The PDK used here is IHP SG13G2 with a modified .lib file: the timing, capacitance and power values were changed, while the .lef, .gds and wire RC files are unchanged. All results below are for the modified .lib, and differ from what the original PDK gives.

File: src/rtl/chess_pkg.sv
// chess_pkg: shared definitions for the chess game core.
// Holds the piece and color encodings, the game FSM state type, the cursor
// reset position and the function that yields the starting position of any
// square. No ports; imported by the core and its debouncer.
package chess_pkg;

  localparam logic [2:0] PC_NONE   = 3'd0;
  localparam logic [2:0] PC_PAWN   = 3'd1;
  localparam logic [2:0] PC_KNIGHT = 3'd2;
  localparam logic [2:0] PC_BISHOP = 3'd3;
  localparam logic [2:0] PC_ROOK   = 3'd4;
  localparam logic [2:0] PC_QUEEN  = 3'd5;
  localparam logic [2:0] PC_KING   = 3'd6;

  localparam logic COLOR_WHITE = 1'b0;
  localparam logic COLOR_BLACK = 1'b1;

  localparam logic [3:0] SQ_EMPTY     = 4'h0;
  localparam logic [5:0] CURSOR_RESET = 6'd52;

  typedef enum logic [1:0] {
    ST_SELECT,
    ST_MOVE,
    ST_WRITE_DEST,
    ST_WRITE_SRC
  } game_state_t;

  // Starting code of a square; address = {row, col}, row 0 = black back rank.
  function automatic logic [3:0] initial_square(input logic [5:0] addr);
    logic [2:0] row;
    logic [2:0] col;
    logic [2:0] back;
    row = addr[5:3];
    col = addr[2:0];
    case (col)
      3'd0, 3'd7: back = PC_ROOK;
      3'd1, 3'd6: back = PC_KNIGHT;
      3'd2, 3'd5: back = PC_BISHOP;
      3'd3:       back = PC_QUEEN;
      default:    back = PC_KING;
    endcase
    case (row)
      3'd0:    initial_square = {COLOR_BLACK, back};
      3'd1:    initial_square = {COLOR_BLACK, PC_PAWN};
      3'd6:    initial_square = {COLOR_WHITE, PC_PAWN};
      3'd7:    initial_square = {COLOR_WHITE, back};
      default: initial_square = SQ_EMPTY;
    endcase
  endfunction

endpackage

File: src/rtl/chess_game_core_debounce.sv
// input_debounce: turns one raw asynchronous push-button into a single-cycle
// press pulse.
// Ports:
//   full_clock  system clock
//   Reset       asynchronous, active-high
//   tick        shared sampling enable from the clock divider
//   btn         raw button level
//   pulse       one full_clock cycle wide, once per press
module input_debounce
  import chess_pkg::*;
#(
  parameter int DEBOUNCE_TICKS = 16
) (
  input  logic full_clock,
  input  logic Reset,
  input  logic tick,
  input  logic btn,
  output logic pulse
);

  localparam int CNT_W = $clog2(DEBOUNCE_TICKS + 1);
  localparam logic [CNT_W-1:0] CNT_MAX = CNT_W'(DEBOUNCE_TICKS);

  logic             sync_p0;
  logic             sync_p1;
  logic [CNT_W-1:0] cnt;

  // The counter saturates at CNT_MAX, so the pulse fires only on the tick that
  // reaches it; a new press needs a tick with the input low to clear it.
  always_ff @(posedge full_clock or posedge Reset) begin
    if (Reset) begin
      sync_p0 <= 1'b0;
      sync_p1 <= 1'b0;
      cnt     <= '0;
      pulse   <= 1'b0;
    end else begin
      sync_p0 <= btn;
      sync_p1 <= sync_p0;
      pulse   <= 1'b0;
      if (tick) begin
        if (!sync_p1) begin
          cnt <= '0;
        end else if (cnt != CNT_MAX) begin
          cnt <= cnt + 1'b1;
          if (cnt == CNT_MAX - 1'b1) pulse <= 1'b1;
        end
      end
    end
  end

endmodule

File: src/rtl/chess_game_core.sv
// chess_game_core: game core of the FPGA chess board.
// Divides the clock into a sampling tick, debounces the five buttons, runs the
// cursor/select/move FSM and owns the 64-square board store.
// Ports:
//   full_clock              system clock (100 MHz on the board)
//   Reset                   asynchronous, active-high
//   BtnL/R/U/D/C            raw push-buttons
//   board_flat[255:0]       square a at [4a+3:4a], code {color, piece}
//   cursor_addr[5:0]        {row, col} of the cursor
//   selected_piece_addr     square of the selected piece
//   hilite_selected_square  selection active
//   turn                    side to move, 0 = white, 1 = black
//   MemOE/MemWR/RamCS/FlashCS/QuadSpiFlashCS  tied high, memories disabled
module chess_game_core
  import chess_pkg::*;
#(
  parameter int TICK_DIV_BITS  = 12,
  parameter int DEBOUNCE_TICKS = 16
) (
  input  logic         full_clock,
  input  logic         Reset,
  input  logic         BtnL,
  input  logic         BtnR,
  input  logic         BtnU,
  input  logic         BtnD,
  input  logic         BtnC,
  output logic [255:0] board_flat,
  output logic [5:0]   cursor_addr,
  output logic [5:0]   selected_piece_addr,
  output logic         hilite_selected_square,
  output logic         turn,
  output logic         MemOE,
  output logic         MemWR,
  output logic         RamCS,
  output logic         FlashCS,
  output logic         QuadSpiFlashCS
);

  assign MemOE          = 1'b1;
  assign MemWR          = 1'b1;
  assign RamCS          = 1'b1;
  assign FlashCS        = 1'b1;
  assign QuadSpiFlashCS = 1'b1;

  logic [TICK_DIV_BITS-1:0] div_clk;
  logic                     tick;

  // tick is high for the one cycle in which div_clk has just wrapped to 0.
  always_ff @(posedge full_clock or posedge Reset) begin
    if (Reset) begin
      div_clk <= '0;
      tick    <= 1'b0;
    end else begin
      div_clk <= div_clk + 1'b1;
      tick    <= (div_clk == '1);
    end
  end

  logic pulse_l, pulse_r, pulse_u, pulse_d, pulse_c;

  input_debounce #(.DEBOUNCE_TICKS(DEBOUNCE_TICKS)) u_deb_l (
    .full_clock(full_clock), .Reset(Reset), .tick(tick), .btn(BtnL), .pulse(pulse_l));
  input_debounce #(.DEBOUNCE_TICKS(DEBOUNCE_TICKS)) u_deb_r (
    .full_clock(full_clock), .Reset(Reset), .tick(tick), .btn(BtnR), .pulse(pulse_r));
  input_debounce #(.DEBOUNCE_TICKS(DEBOUNCE_TICKS)) u_deb_u (
    .full_clock(full_clock), .Reset(Reset), .tick(tick), .btn(BtnU), .pulse(pulse_u));
  input_debounce #(.DEBOUNCE_TICKS(DEBOUNCE_TICKS)) u_deb_d (
    .full_clock(full_clock), .Reset(Reset), .tick(tick), .btn(BtnD), .pulse(pulse_d));
  input_debounce #(.DEBOUNCE_TICKS(DEBOUNCE_TICKS)) u_deb_c (
    .full_clock(full_clock), .Reset(Reset), .tick(tick), .btn(BtnC), .pulse(pulse_c));

  game_state_t state;
  logic [3:0]  board [64];
  logic [5:0]  dest_addr;
  logic [3:0]  cursor_sq;
  logic [3:0]  sel_sq;
  logic [2:0]  cur_row;
  logic [2:0]  cur_col;
  logic        own_piece;

  assign cursor_sq = board[cursor_addr];
  assign sel_sq    = board[selected_piece_addr];
  assign cur_row   = cursor_addr[5:3];
  assign cur_col   = cursor_addr[2:0];
  assign own_piece = (cursor_sq[2:0] != PC_NONE) && (cursor_sq[3] == turn);

  always_comb begin
    board_flat = '0;
    for (int i = 0; i < 64; i++) board_flat[4*i +: 4] = board[i];
  end

  // Single write port: WRITE_DEST copies the piece, WRITE_SRC clears the
  // origin, so a move always takes two cycles after the confirming press.
  always_ff @(posedge full_clock or posedge Reset) begin
    if (Reset) begin
      state                  <= ST_SELECT;
      cursor_addr            <= CURSOR_RESET;
      selected_piece_addr    <= '0;
      hilite_selected_square <= 1'b0;
      turn                   <= COLOR_WHITE;
      dest_addr              <= '0;
      for (int i = 0; i < 64; i++) board[i] <= initial_square(6'(i));
    end else begin
      case (state)
        ST_SELECT, ST_MOVE: begin
          // Priority C > U > D > L > R; lower-priority pulses in the same
          // cycle are dropped.
          if (pulse_c) begin
            if (state == ST_SELECT) begin
              if (own_piece) begin
                selected_piece_addr    <= cursor_addr;
                hilite_selected_square <= 1'b1;
                state                  <= ST_MOVE;
              end
            end else if (cursor_addr == selected_piece_addr) begin
              hilite_selected_square <= 1'b0;
              state                  <= ST_SELECT;
            end else if (own_piece) begin
              selected_piece_addr <= cursor_addr;
            end else begin
              dest_addr <= cursor_addr;
              state     <= ST_WRITE_DEST;
            end
          end else if (pulse_u) begin
            if (cur_row != 3'd0) cursor_addr <= {cur_row - 3'd1, cur_col};
          end else if (pulse_d) begin
            if (cur_row != 3'd7) cursor_addr <= {cur_row + 3'd1, cur_col};
          end else if (pulse_l) begin
            if (cur_col != 3'd0) cursor_addr <= {cur_row, cur_col - 3'd1};
          end else if (pulse_r) begin
            if (cur_col != 3'd7) cursor_addr <= {cur_row, cur_col + 3'd1};
          end
        end
        ST_WRITE_DEST: begin
          board[dest_addr] <= sel_sq;
          state            <= ST_WRITE_SRC;
        end
        ST_WRITE_SRC: begin
          board[selected_piece_addr] <= SQ_EMPTY;
          hilite_selected_square     <= 1'b0;
          turn                       <= ~turn;
          state                      <= ST_SELECT;
        end
        default: state <= ST_SELECT;
      endcase
    end
  end

endmodule

File: config.mk
export PLATFORM = ihp-sg13g2
export DESIGN_NAME = chess_game_core
export DESIGN_NICKNAME = d
export VERILOG_FILES = /design/src/rtl/chess_pkg.sv /design/src/rtl/chess_game_core_debounce.sv /design/src/rtl/chess_game_core.sv
export SDC_FILE = /design/constraint.sdc
export NUM_CORES = 1
export LEC_CHECK = 0
export ABC_AREA = 1
export BUFFER_PORTS_ARGS = -buffer_cell sg13g2_buf_2
export CORE_MARGIN = 17
export CORE_UTILIZATION = 49
export CTS_CLUSTER_SIZE = 5
export DETAILED_ROUTE_END_ITERATION = 16
export LIB_FILES = /design/modified/sg13g2_stdcell_typ_1p20V_25C.lib
export PLACE_DENSITY = 0.79
export SLEW_MARGIN = 15
export SYNTH_ARGS = -nofsm -noshare
export SYNTH_HDL_FRONTEND = slang
export SYNTH_SLANG_ARGS = --single-unit
File: constraint.sdc
create_clock -name full_clock -period 8.5 [get_ports full_clock]
set_clock_uncertainty 0.2 [all_clocks]
set_input_delay 0 -clock full_clock [delete_from_list [all_inputs] [get_ports full_clock]]
set_output_delay 0 -clock full_clock [all_outputs]
set_load 0.05 [all_outputs]
File: ihp-sg13g2_excerpts/config.mk
# From ihp-sg13g2/config.mk (excerpt)
# The design's config.mk overrides what is set with ?=.
export DONT_USE_CELLS += \
sg13g2_lgcp_1 \
sg13g2_sighold \
sg13g2_slgcp_1 \
sg13g2_dfrbp_2
export CORE_MARGIN ?= 17.5
export PLACE_DENSITY ?= 0.65
export MIN_ROUTING_LAYER    ?= Metal2
export MAX_ROUTING_LAYER    ?= Metal5
File: ihp-sg13g2_excerpts/tech.lef
# From ihp-sg13g2/lef/sg13g2_tech.lef (excerpt)
LAYER Metal1
  TYPE ROUTING ;
  DIRECTION HORIZONTAL ;
  PITCH 0.42 ;
  WIDTH 0.16 ;
END Metal1
LAYER Metal2
  TYPE ROUTING ;
  DIRECTION VERTICAL ;
  PITCH 0.48 ;
  WIDTH 0.20 ;
END Metal2
LAYER Metal3
  TYPE ROUTING ;
  DIRECTION HORIZONTAL ;
  PITCH 0.42 ;
  WIDTH 0.20 ;
END Metal3
LAYER Metal4
  TYPE ROUTING ;
  DIRECTION VERTICAL ;
  PITCH 0.48 ;
  WIDTH 0.20 ;
END Metal4
LAYER Metal5
  TYPE ROUTING ;
  DIRECTION HORIZONTAL ;
  PITCH 0.42 ;
  WIDTH 0.20 ;
END Metal5
# From ihp-sg13g2/lef/sg13g2_stdcell.lef (excerpt)
SITE CoreSite
  CLASS CORE ;
  SIZE 0.48 BY 3.78 ;
END CoreSite
File: ihp-sg13g2_excerpts/setRC.tcl
# From ihp-sg13g2/setRC.tcl (excerpt)
# kohm/um and pF/um, for estimates until the routed wires are extracted.
set_layer_rc -layer Metal2 -resistance 2.53519E-03 -capacitance 1.69121E-04
set_layer_rc -layer Metal3 -resistance 1.54329E-03 -capacitance 1.82832E-04
set_layer_rc -layer Metal4 -resistance 6.31424E-04 -capacitance 1.66454E-04
set_layer_rc -layer Metal5 -resistance 6.84051E-04 -capacitance 8.57431E-05
set_wire_rc -signal -resistance 2.07259E-03 -capacitance 1.73072E-04
set_wire_rc -clock -resistance 2.48603E-03 -capacitance 1.44812E-04
File: ihp-sg13g2_excerpts/modified/cells.lib
/* modified .lib (not the original values) */
/* Excerpt of the modified library that the flow read. It holds, for a selection of cell families,
   the type with the most total area after synthesis. It also covers part of the worst setup path
   after synthesis. Delay tables are given for some arcs of that path, cut to the rows and columns
   near its slews and loads. Where several tables fit an arc's edges, the slowest sets its delay;
   tables that set no delay on this path are left out. The other tables are samples, cut to their
   first index points. Everything else is left out. */
/* /design/modified/sg13g2_stdcell_typ_1p20V_25C.lib (modified) */
library (sg13g2_stdcell_typ_1p20V_25C) {
  delay_model : table_lookup;
  capacitive_load_unit (1,pf);
  leakage_power_unit : "1pW";
  time_unit : "1ns";
  voltage_unit : "1V";
  nom_voltage : 1.2;
  power_lut_template (POWER_7x7ds1) {
    variable_1 : input_transition_time;
    variable_2 : total_output_net_capacitance;
  }
  lu_table_template (TIMING_DELAY_7x7ds1) {
    variable_1 : input_net_transition;
    variable_2 : total_output_net_capacitance;
  }
  power_lut_template (passive_POWER_7x1ds1) {
    variable_1 : input_transition_time;
  }
  cell (sg13g2_a221oi_1) {
    area : 14.5152;
    cell_leakage_power : 66.2995;
    pin (Y) {
      direction : "output";
      function : "!((A1*A2)+(B1*B2)+C1)";
      timing () {
        related_pin : "A1";
        timing_sense : negative_unate;
        timing_type : combinational;
        when : "(A2 * B1 * !B2 * !C1)";
        cell_rise (TIMING_DELAY_7x7ds1) {
          index_1 ("0.0186, 0.0966");
          index_2 ("0.001, 0.0234, 0.039");
          values ( \
            "0.0939752, 0.270468, 0.39153", \
            "0.118921, 0.297264, 0.418627" \
          );
        }
      }
    }
    pin (A1) {
      direction : "input";
      capacitance : 0.0024919;
    }
    pin (A2) {
      direction : "input";
      capacitance : 0.00252207;
    }
    pin (B1) {
      direction : "input";
      capacitance : 0.00245661;
    }
    pin (B2) {
      direction : "input";
      capacitance : 0.0025373;
    }
    pin (C1) {
      direction : "input";
      capacitance : 0.00239896;
    }
  }
  cell (sg13g2_buf_16) {
    area : 45.36;
    cell_leakage_power : 761.965;
    pin (X) {
      direction : "output";
      function : "A";
      timing () {
        related_pin : "A";
        timing_sense : positive_unate;
        timing_type : combinational;
        cell_rise (TIMING_DELAY_7x7ds1) {
          index_1 ("0.174, 0.3294");
          index_2 ("0.001, 0.3744");
          values ( \
            "0.0778972, 0.128837", \
            "0.101331, 0.155081" \
          );
        }
      }
    }
    pin (A) {
      direction : "input";
      capacitance : 0.0187549;
    }
  }
  cell (sg13g2_buf_8) {
    area : 23.5872;
    pin (X) {
      direction : "output";
      function : "A";
      timing () {
        related_pin : "A";
        timing_sense : positive_unate;
        timing_type : combinational;
        cell_rise (TIMING_DELAY_7x7ds1) {
          index_1 ("0.0186, 0.0966, 0.174");
          index_2 ("0.001, 0.1872");
          values ( \
            "0.0368745, 0.0849493", \
            "0.0618278, 0.110679", \
            "0.0780622, 0.128209" \
          );
        }
      }
    }
    pin (A) {
      direction : "input";
      capacitance : 0.00942236;
    }
  }
  cell (sg13g2_dfrbpq_1) {
    area : 48.9888;
    cell_leakage_power : 387.992;
    pin (Q) {
      direction : "output";
      function : "IQ";
      timing () {
        related_pin : "CLK";
        timing_sense : non_unate;
        timing_type : rising_edge;
        cell_rise (TIMING_DELAY_7x7ds1) {
          index_1 ("0.0186, 0.0966");
          index_2 ("0.0648, 0.108");
          values ( \
            "0.22225, 0.301147", \
            "0.247266, 0.326216" \
          );
        }
      }
    }
    pin (CLK) {
      direction : "input";
      capacitance : 0.00240962;
      internal_power () {
        rise_power (passive_POWER_7x1ds1) {
          index_1 ("0.0186, 0.0966");
          values ( \
            "0.00872697, 0.0084218" \
          );
        }
      }
    }
    pin (D) {
      direction : "input";
      capacitance : 0.00123507;
    }
    pin (RESET_B) {
      direction : "input";
      capacitance : 0.00442539;
    }
    ff (IQ,IQN) {
      clear : "RESET_B'";
      clocked_on : "CLK";
      next_state : "D";
    }
  }
  cell (sg13g2_inv_1) {
    area : 5.4432;
    cell_leakage_power : 24.5712;
    pin (Y) {
      direction : "output";
      function : "!(A)";
      internal_power () {
        related_pin : "A";
        rise_power (POWER_7x7ds1) {
          index_1 ("0.0186, 0.0966, 0.174");
          index_2 ("0.001, 0.0234");
          values ( \
            "0.00132098, 0.0016987", \
            "0.00132059, 0.00148844", \
            "0.00148022, 0.00143998" \
          );
        }
      }
    }
    pin (A) {
      direction : "input";
      capacitance : 0.00243733;
    }
  }
  cell (sg13g2_inv_2) {
    area : 7.2576;
    pin (Y) {
      direction : "output";
      function : "!(A)";
      timing () {
        related_pin : "A";
        timing_sense : negative_unate;
        timing_type : combinational;
        cell_fall (TIMING_DELAY_7x7ds1) {
          index_1 ("0.0186, 0.0966");
          index_2 ("0.001, 0.0468");
          values ( \
            "0.0173028, 0.0716669", \
            "0.0342181, 0.117249" \
          );
        }
      }
    }
    pin (A) {
      direction : "input";
      capacitance : 0.00482365;
    }
  }
  cell (sg13g2_nand2_1) {
    area : 7.2576;
    cell_leakage_power : 59.3093;
    pin (Y) {
      direction : "output";
      function : "!(A*B)";
      internal_power () {
        related_pin : "B";
        rise_power (POWER_7x7ds1) {
          index_1 ("0.0186, 0.0966");
          index_2 ("0.001, 0.0234");
          values ( \
            "0.00235932, 0.00253777", \
            "0.00217481, 0.00237313" \
          );
        }
      }
    }
    pin (A) {
      direction : "input";
      capacitance : 0.00317452;
    }
    pin (B) {
      direction : "input";
      capacitance : 0.00327593;
    }
  }
  cell (sg13g2_nand2_2) {
    area : 10.8864;
    pin (Y) {
      direction : "output";
      function : "!(A*B)";
      timing () {
        related_pin : "A";
        timing_sense : negative_unate;
        timing_type : combinational;
        cell_rise (TIMING_DELAY_7x7ds1) {
          index_1 ("0.0186, 0.0966, 0.174");
          index_2 ("0.001, 0.0468, 0.078");
          values ( \
            "0.0132891, 0.0563505, 0.0845429", \
            "0.0253317, 0.0840788, 0.11325", \
            "0.0311505, 0.105926, 0.138549" \
          );
        }
      }
    }
    pin (A) {
      direction : "input";
      capacitance : 0.00615078;
    }
    pin (B) {
      direction : "input";
      capacitance : 0.00628444;
    }
  }
  cell (sg13g2_nand3_1) {
    area : 9.072;
    pin (Y) {
      direction : "output";
      function : "!(A*B*C)";
      timing () {
        related_pin : "A";
        timing_sense : negative_unate;
        timing_type : combinational;
        cell_rise (TIMING_DELAY_7x7ds1) {
          index_1 ("0.0186, 0.0966");
          index_2 ("0.001, 0.0234, 0.039");
          values ( \
            "0.0166521, 0.0581017, 0.0862069", \
            "0.0320412, 0.0860392, 0.115048" \
          );
        }
      }
    }
    pin (A) {
      direction : "input";
      capacitance : 0.00316775;
    }
    pin (B) {
      direction : "input";
      capacitance : 0.00331044;
    }
    pin (C) {
      direction : "input";
      capacitance : 0.00327709;
    }
  }
  cell (sg13g2_nor2_1) {
    area : 7.2576;
    cell_leakage_power : 36.4863;
    pin (Y) {
      direction : "output";
      function : "!(A+B)";
      timing () {
        related_pin : "A";
        timing_sense : negative_unate;
        timing_type : combinational;
        cell_rise (TIMING_DELAY_7x7ds1) {
          index_1 ("0.0186, 0.0966, 0.174");
          index_2 ("0.001, 0.0234, 0.039");
          values ( \
            "0.0482401, 0.198855, 0.3021", \
            "0.0754522, 0.234646, 0.338239", \
            "0.0902382, 0.265875, 0.37079" \
          );
        }
      }
    }
    pin (A) {
      direction : "input";
      capacitance : 0.00367922;
    }
    pin (B) {
      direction : "input";
      capacitance : 0.00353206;
    }
  }
  cell (sg13g2_o21ai_1) {
    area : 9.072;
    cell_leakage_power : 72.1848;
    pin (Y) {
      direction : "output";
      function : "!((A1+A2)*B1)";
      timing () {
        related_pin : "A1";
        timing_sense : negative_unate;
        timing_type : combinational;
        cell_rise (TIMING_DELAY_7x7ds1) {
          index_1 ("0.0186, 0.0966");
          index_2 ("0.001, 0.0234");
          values ( \
            "0.078873, 0.26388", \
            "0.112511, 0.302118" \
          );
        }
      }
    }
    pin (A1) {
      direction : "input";
      capacitance : 0.00354013;
    }
    pin (A2) {
      direction : "input";
      capacitance : 0.00350763;
    }
    pin (B1) {
      direction : "input";
      capacitance : 0.00337011;
    }
  }
  cell (sg13g2_or4_1) {
    area : 14.5152;
    cell_leakage_power : 53.3669;
    pin (X) {
      direction : "output";
      function : "(A+B+C+D)";
      timing () {
        related_pin : "A";
        timing_sense : positive_unate;
        timing_type : combinational;
        cell_rise (TIMING_DELAY_7x7ds1) {
          index_1 ("0.0186, 0.0966, 0.174");
          index_2 ("0.001, 0.0234");
          values ( \
            "0.0574175, 0.116612", \
            "0.0940355, 0.1531", \
            "0.119339, 0.179454" \
          );
        }
      }
    }
    pin (A) {
      direction : "input";
      capacitance : 0.00315718;
    }
    pin (B) {
      direction : "input";
      capacitance : 0.00304652;
    }
    pin (C) {
      direction : "input";
      capacitance : 0.00300656;
    }
    pin (D) {
      direction : "input";
      capacitance : 0.00290639;
    }
  }
  cell (sg13g2_tiehi) {
    area : 7.2576;
    cell_leakage_power : 24.9684;
    pin (L_HI) {
      direction : "output";
      function : "1";
    }
  }
  cell (sg13g2_xnor2_1) {
    area : 14.5152;
    cell_leakage_power : 122.703;
    pin (Y) {
      direction : "output";
      function : "!(A^B)";
      timing () {
        related_pin : "A";
        timing_sense : non_unate;
        timing_type : combinational;
        cell_rise (TIMING_DELAY_7x7ds1) {
          index_1 ("0.0186, 0.0966, 0.174");
          index_2 ("0.001, 0.0234, 0.039");
          values ( \
            "0.0353575, 0.12117, 0.179626", \
            "0.0532596, 0.142079, 0.200771", \
            "0.0643807, 0.160139, 0.219338" \
          );
        }
      }
    }
    pin (A) {
      direction : "input";
      capacitance : 0.00635262;
    }
    pin (B) {
      direction : "input";
      capacitance : 0.00574979;
    }
  }
}
The following results are with the modified .lib, not the original.
; ---- The excerpt's cells in the synthesized netlist
[synth_cells_by_type]
columns = cell, count, area_um2
row1 = dfrbpq_1, 331, 16215.3
row2 = nand2_1, 1221, 8861.5
row3 = nand3_1, 589, 5343.4
row4 = nand2_2, 323, 3516.3
row5 = inv_1, 506, 2754.3
row6 = buf_16, 44, 1995.8
row7 = inv_2, 209, 1516.8
row8 = o21ai_1, 88, 798.3
row9 = buf_8, 32, 754.8
row10 = a221oi_1, 19, 275.8
row11 = xnor2_1, 15, 217.7
row12 = nor2_1, 18, 130.6
row13 = or4_1, 4, 58.1
row14 = tiehi, 1, 7.3
row15 = types not in the excerpt (16), 538, 6432.0
row16 = total, 3938, 48878.1

; ---- Worst setup path after synthesis, arc by arc
; Ideal clock, no wire load.
[synth_launch]
path_kind = register -> register
launch_clock_arrival_ns = 0.0000
[synth_arcs]
columns = cell, arc, edges, in_slew_ns, fanout, output_load_pF, arc_delay_ns
row1 = dfrbpq_1, CLK to Q, rise to rise, 0.0000, 2, 0.0691, 0.2241
row2 = buf_16, A to X, rise to rise, 0.1889, 7, 0.0429, 0.0859
row3 = inv_8, A to Y, rise to fall, 0.0215, 4, 0.0126, 0.0201
row4 = nand3_1, A to Y, fall to rise, 0.0120, 1, 0.0096, 0.0308
row5 = buf_8, A to X, rise to rise, 0.0379, 7, 0.0599, 0.0583
row6 = inv_16, A to Y, rise to fall, 0.0288, 7, 0.0525, 0.0293
row7 = buf_16, A to X, fall to fall, 0.0193, 10, 0.0368, 0.0461
row8 = buf_8, A to X, fall to fall, 0.0151, 10, 0.0301, 0.0473
row9 = a221oi_1, A1 to Y, fall to rise, 0.0176, 1, 0.0034, 0.1126
row10 = nand2_1, B to Y, rise to fall, 0.1037, 1, 0.0031, 0.0463
row11 = nand2_1, A to Y, fall to rise, 0.0260, 1, 0.0034, 0.0208
row12 = nand4_1, C to Y, rise to fall, 0.0206, 1, 0.0024, 0.0590
row13 = nand2b_2, A_N to Y, fall to fall, 0.0487, 1, 0.0184, 0.0901
row14 = buf_16, A to X, fall to fall, 0.0449, 10, 0.1232, 0.0644
row15 = buf_16, A to X, fall to fall, 0.0260, 10, 0.0313, 0.0475
row16 = nand2_1, A to Y, fall to rise, 0.0146, 1, 0.0063, 0.0237
row17 = nand2b_2, B to Y, rise to fall, 0.0314, 1, 0.0060, 0.0276
row18 = nand2_2, A to Y, fall to rise, 0.0224, 1, 0.0049, 0.0176
row19 = inv_2, A to Y, rise to fall, 0.0173, 1, 0.0012, 0.0173
[synth_capture]
arrival_time_ns = 1.0688
required_time_ns = 8.2250
path_slack_ns = 7.1562

The following results are with the modified .lib, not the original.
==> impl_metrics.ini <==
[run_status]
status = complete, but fails checks
violations = max-fanout violations

[timing]
drv_fanout = 1
timing.fmax_mhz = 379
rsz0062_at_grt = false
slew-limit-headroom = 0.779
setup_violations = 0
drv_slew = 0
hold_violations = 0
fin_tns_setup_ns = 0
min_period_ns = 2.64
fin_crit_sh = 0.311
worst_slew_pin_slew_ns = 0.554

[setup_path]
path_class = reg -> reg
crit_fanout = 8
critPathArrivalTime_ns = 2.57
crit_slowest_cell = nand3_1
worstSetupEndpointType = flop
worstPathCellList = nand3_1, inv_16, buf_1, buf_1, nand2_1, o21ai_1, a221oi_1, nand2_1, nand2_1, nand2_1, inv_1, nand3b_1, buf_1, buf_1, buf_1, nand2_1, nand2b_1, nand2_1, inv_1
crit_path_max_incr_delay_ns = 0.47
cp_common_cell = nand2_1
worstPathRequired_ns = 8.42
start_kind = flop

[cells_and_area]
drive_gt1_frac = 0.250
fin_nets = 4478
n_fill_cell = 5592
diodes = 0
area_delta_synth_final_pct = 12.9
utilization = 0.558
final_area_um2 = 55200

[synthesis]
netlist.area_leader.share = 0.332
ys_types = 30
syn-instance-count = 3938
synth_seq_cells = 331
ys_warn_count = 1
synth.avg_cell_area_um2 = 12.4
synth_largest_area_cell = dfrbpq_1
synth-seq-area-share = 0.332
yosys-top-cells-area = dfrbpq_1, nand2_1, nand3_1
synth_area_um2 = 48900

[clock_network]
clock_latency_ns = 0.25
numClockSinks = 331
cts_root_buf = buf_16
htree_levels = 4
cts-buffers-inserted = 84
cts_tree = done
clockBufferDepth = 3
path_clk_slew_ns = 0.02

[placed_design]
routabilityCongestion = 0.554
place_area_um2 = 49600
io_buffers = 276
dp_hpwl_mm = 109

[grt]
grt_max_degree = 17
grt_pass1_vias = 26148
grt_pass1_wl_mm = 201
globalRoute.totalOverflow = 0
grt_use_total = 0.143
antenna_found_initial = 0

[floorplan]
tap_cells = 0
start_util = 0.494
dieArea_um2 = 122000
core_um2 = 98900
rows = 83
die_w_um = 350
boundaryPins = 282
die_height_um = 350

[power]
total_power_mw = 4.20
p_leak_nw = 1460
power.density_nw_per_um2 = 76.0
irDropWorstVdd_mv = 2.92

[detailed_routing]
antenna_left = 0
firstDrtPassIters = 7
drt-wirelength-per-cell_um = 30.5
routed_wl_mm = 137
drc = 0
avgViaCountPerCell = 6.20
vias = 27796
drt_iter0_drc = 2570

[run]
maxCapViolCount = 0

[worst_hold_path]
hold_class = reg -> reg
==> report_power, final <==
part           switching (mW)  internal, mW  total [mW]
logic                  0.0241       0.00927      0.0337
registers             0.00112          1.67        1.67
clock network           0.641          1.85        2.49
total                   0.667          3.53        4.20
==> worst paths after layout <==
kind / start / endpoint / slack, ns / cells after the start
min reg2reg: board_flat[36] / board_flat[36] / 0.003 / 2
max reg2reg: selected_piece_addr[1] / board_flat[176] / 5.86 / 19
max: selected_piece_addr[1] / board_flat[176] / 5.86 / 19
min: board_flat[36] / board_flat[36] / 0.003 / 2
max in group asynchronous: Reset / board_flat[63] / 6.91 / 9
min in group asynchronous: Reset / board_flat[118] / 0.08 / 3
==> registers in the layout, summed over array words and instances, names as in the netlist, 6 cells and up <==
| register | count |
|---|---|
| div_clk | 12 |
| dest_addr | 6 |
| board_flat | 256 |
| selected_piece_addr | 6 |
| cursor_addr | 6 |
==> layout by cell type (no fill, tap or decap), types with 19 or more instances in the layout <==
master / instances
nand2_1: 1221
nand3_1: 589
inv_1: 506
dfrbpq_1: 331
nand2_2: 323
buf_1: 290
buf_2: 276
inv_2: 209
nand2b_2: 189
buf_16: 97
nand4_1: 92
nand2b_1: 92
o21ai_1: 88
dlygate4sd3_1: 70
a221oi_1: 19
==> repair_timing <==
| item | in CTS | in global routing |
|---|---|---|
| setup buffers | 0 | 0 |
| hold buffers | 68 | 2 |
| endpoints found under the hold margin | 75 | 2 |
| resized for setup | 0 | 0 |
==> per-layer routing <==
layer | wire length (µm) | GRT usage
Metal2 | 60000 | 0.336
Metal3 | 61500 | 0.231
Metal4 | 14400 | 0.0160
Metal5 | 689 | 0.00142
==> worst max-delay path: cells and delay by family, from the launching register on <==
kind                   cells  cell delay (ns)
AOI/OAI and AO/OA          2             0.16
buffers and inverters      8             1.02
DFF                        1             0.21
and+or+nand+nor            9             0.92
==> cells in the mapped netlist <==
cell	instances
nor2_1	18
inv_2	209
xnor2_1	15
nand2_1	1221
nand2b_1	92
or4_1	4
nand3_1	589
nand3b_1	2
a221oi_1	19
inv_1	506
nand4_1	92
a21oi_1	6
nand2_2	323
buf_4	33
xor2_1	3
nand2b_2	189
buf_8	32
dfrbpq_1	331
buf_1	53
or2_1	1
buf_16	44
a21o_1	9
o21ai_1	88
buf_2	30
inv_4	15
inv_16	5
tiehi	1
nor4_1	1
inv_8	6
a21oi_2	1
==> logic make-up after synthesis <==
| kind of cell | after synthesis | synth area share |
|---|---|---|
| AO/OA/AOI/OAI | 123 | 0.0257 |
| XOR/XNOR | 18 | 0.00535 |
| other | 1 | 0.000148 |
| flip-flops | 331 | 0.332 |
| buffers and inverters | 933 | 0.176 |
| AND/OR/NAND/NOR | 2532 | 0.461 |
==> stage by stage <==
stage / cells / hold WS (ns) / setup slack [ns]
floorplan: 3942 / -0.179 / 3.57
global placement: 4315 / -0.141 / 6.06
detailed placement: 4315 / -0.141 / 6.03
CTS: 4482 / 0.000941 / 5.97
global route: 4484 / 0.00777 / 5.63
finish: 4484 / 0.00346 / 5.86
==> layout make-up <==
class / count / area (µm²) / share of cell area
inverters: 741 / 4720 / 0.0854
tie cells: 5 / 36.3 / 0.000657
clock buffers: 99 / 4430 / 0.0803
flip-flops and latches: 331 / 16200 / 0.294
multi-input cells: 2673 / 24100 / 0.436
repair buffers: 635 / 5740 / 0.104
(Power assumes the default switching activity.)
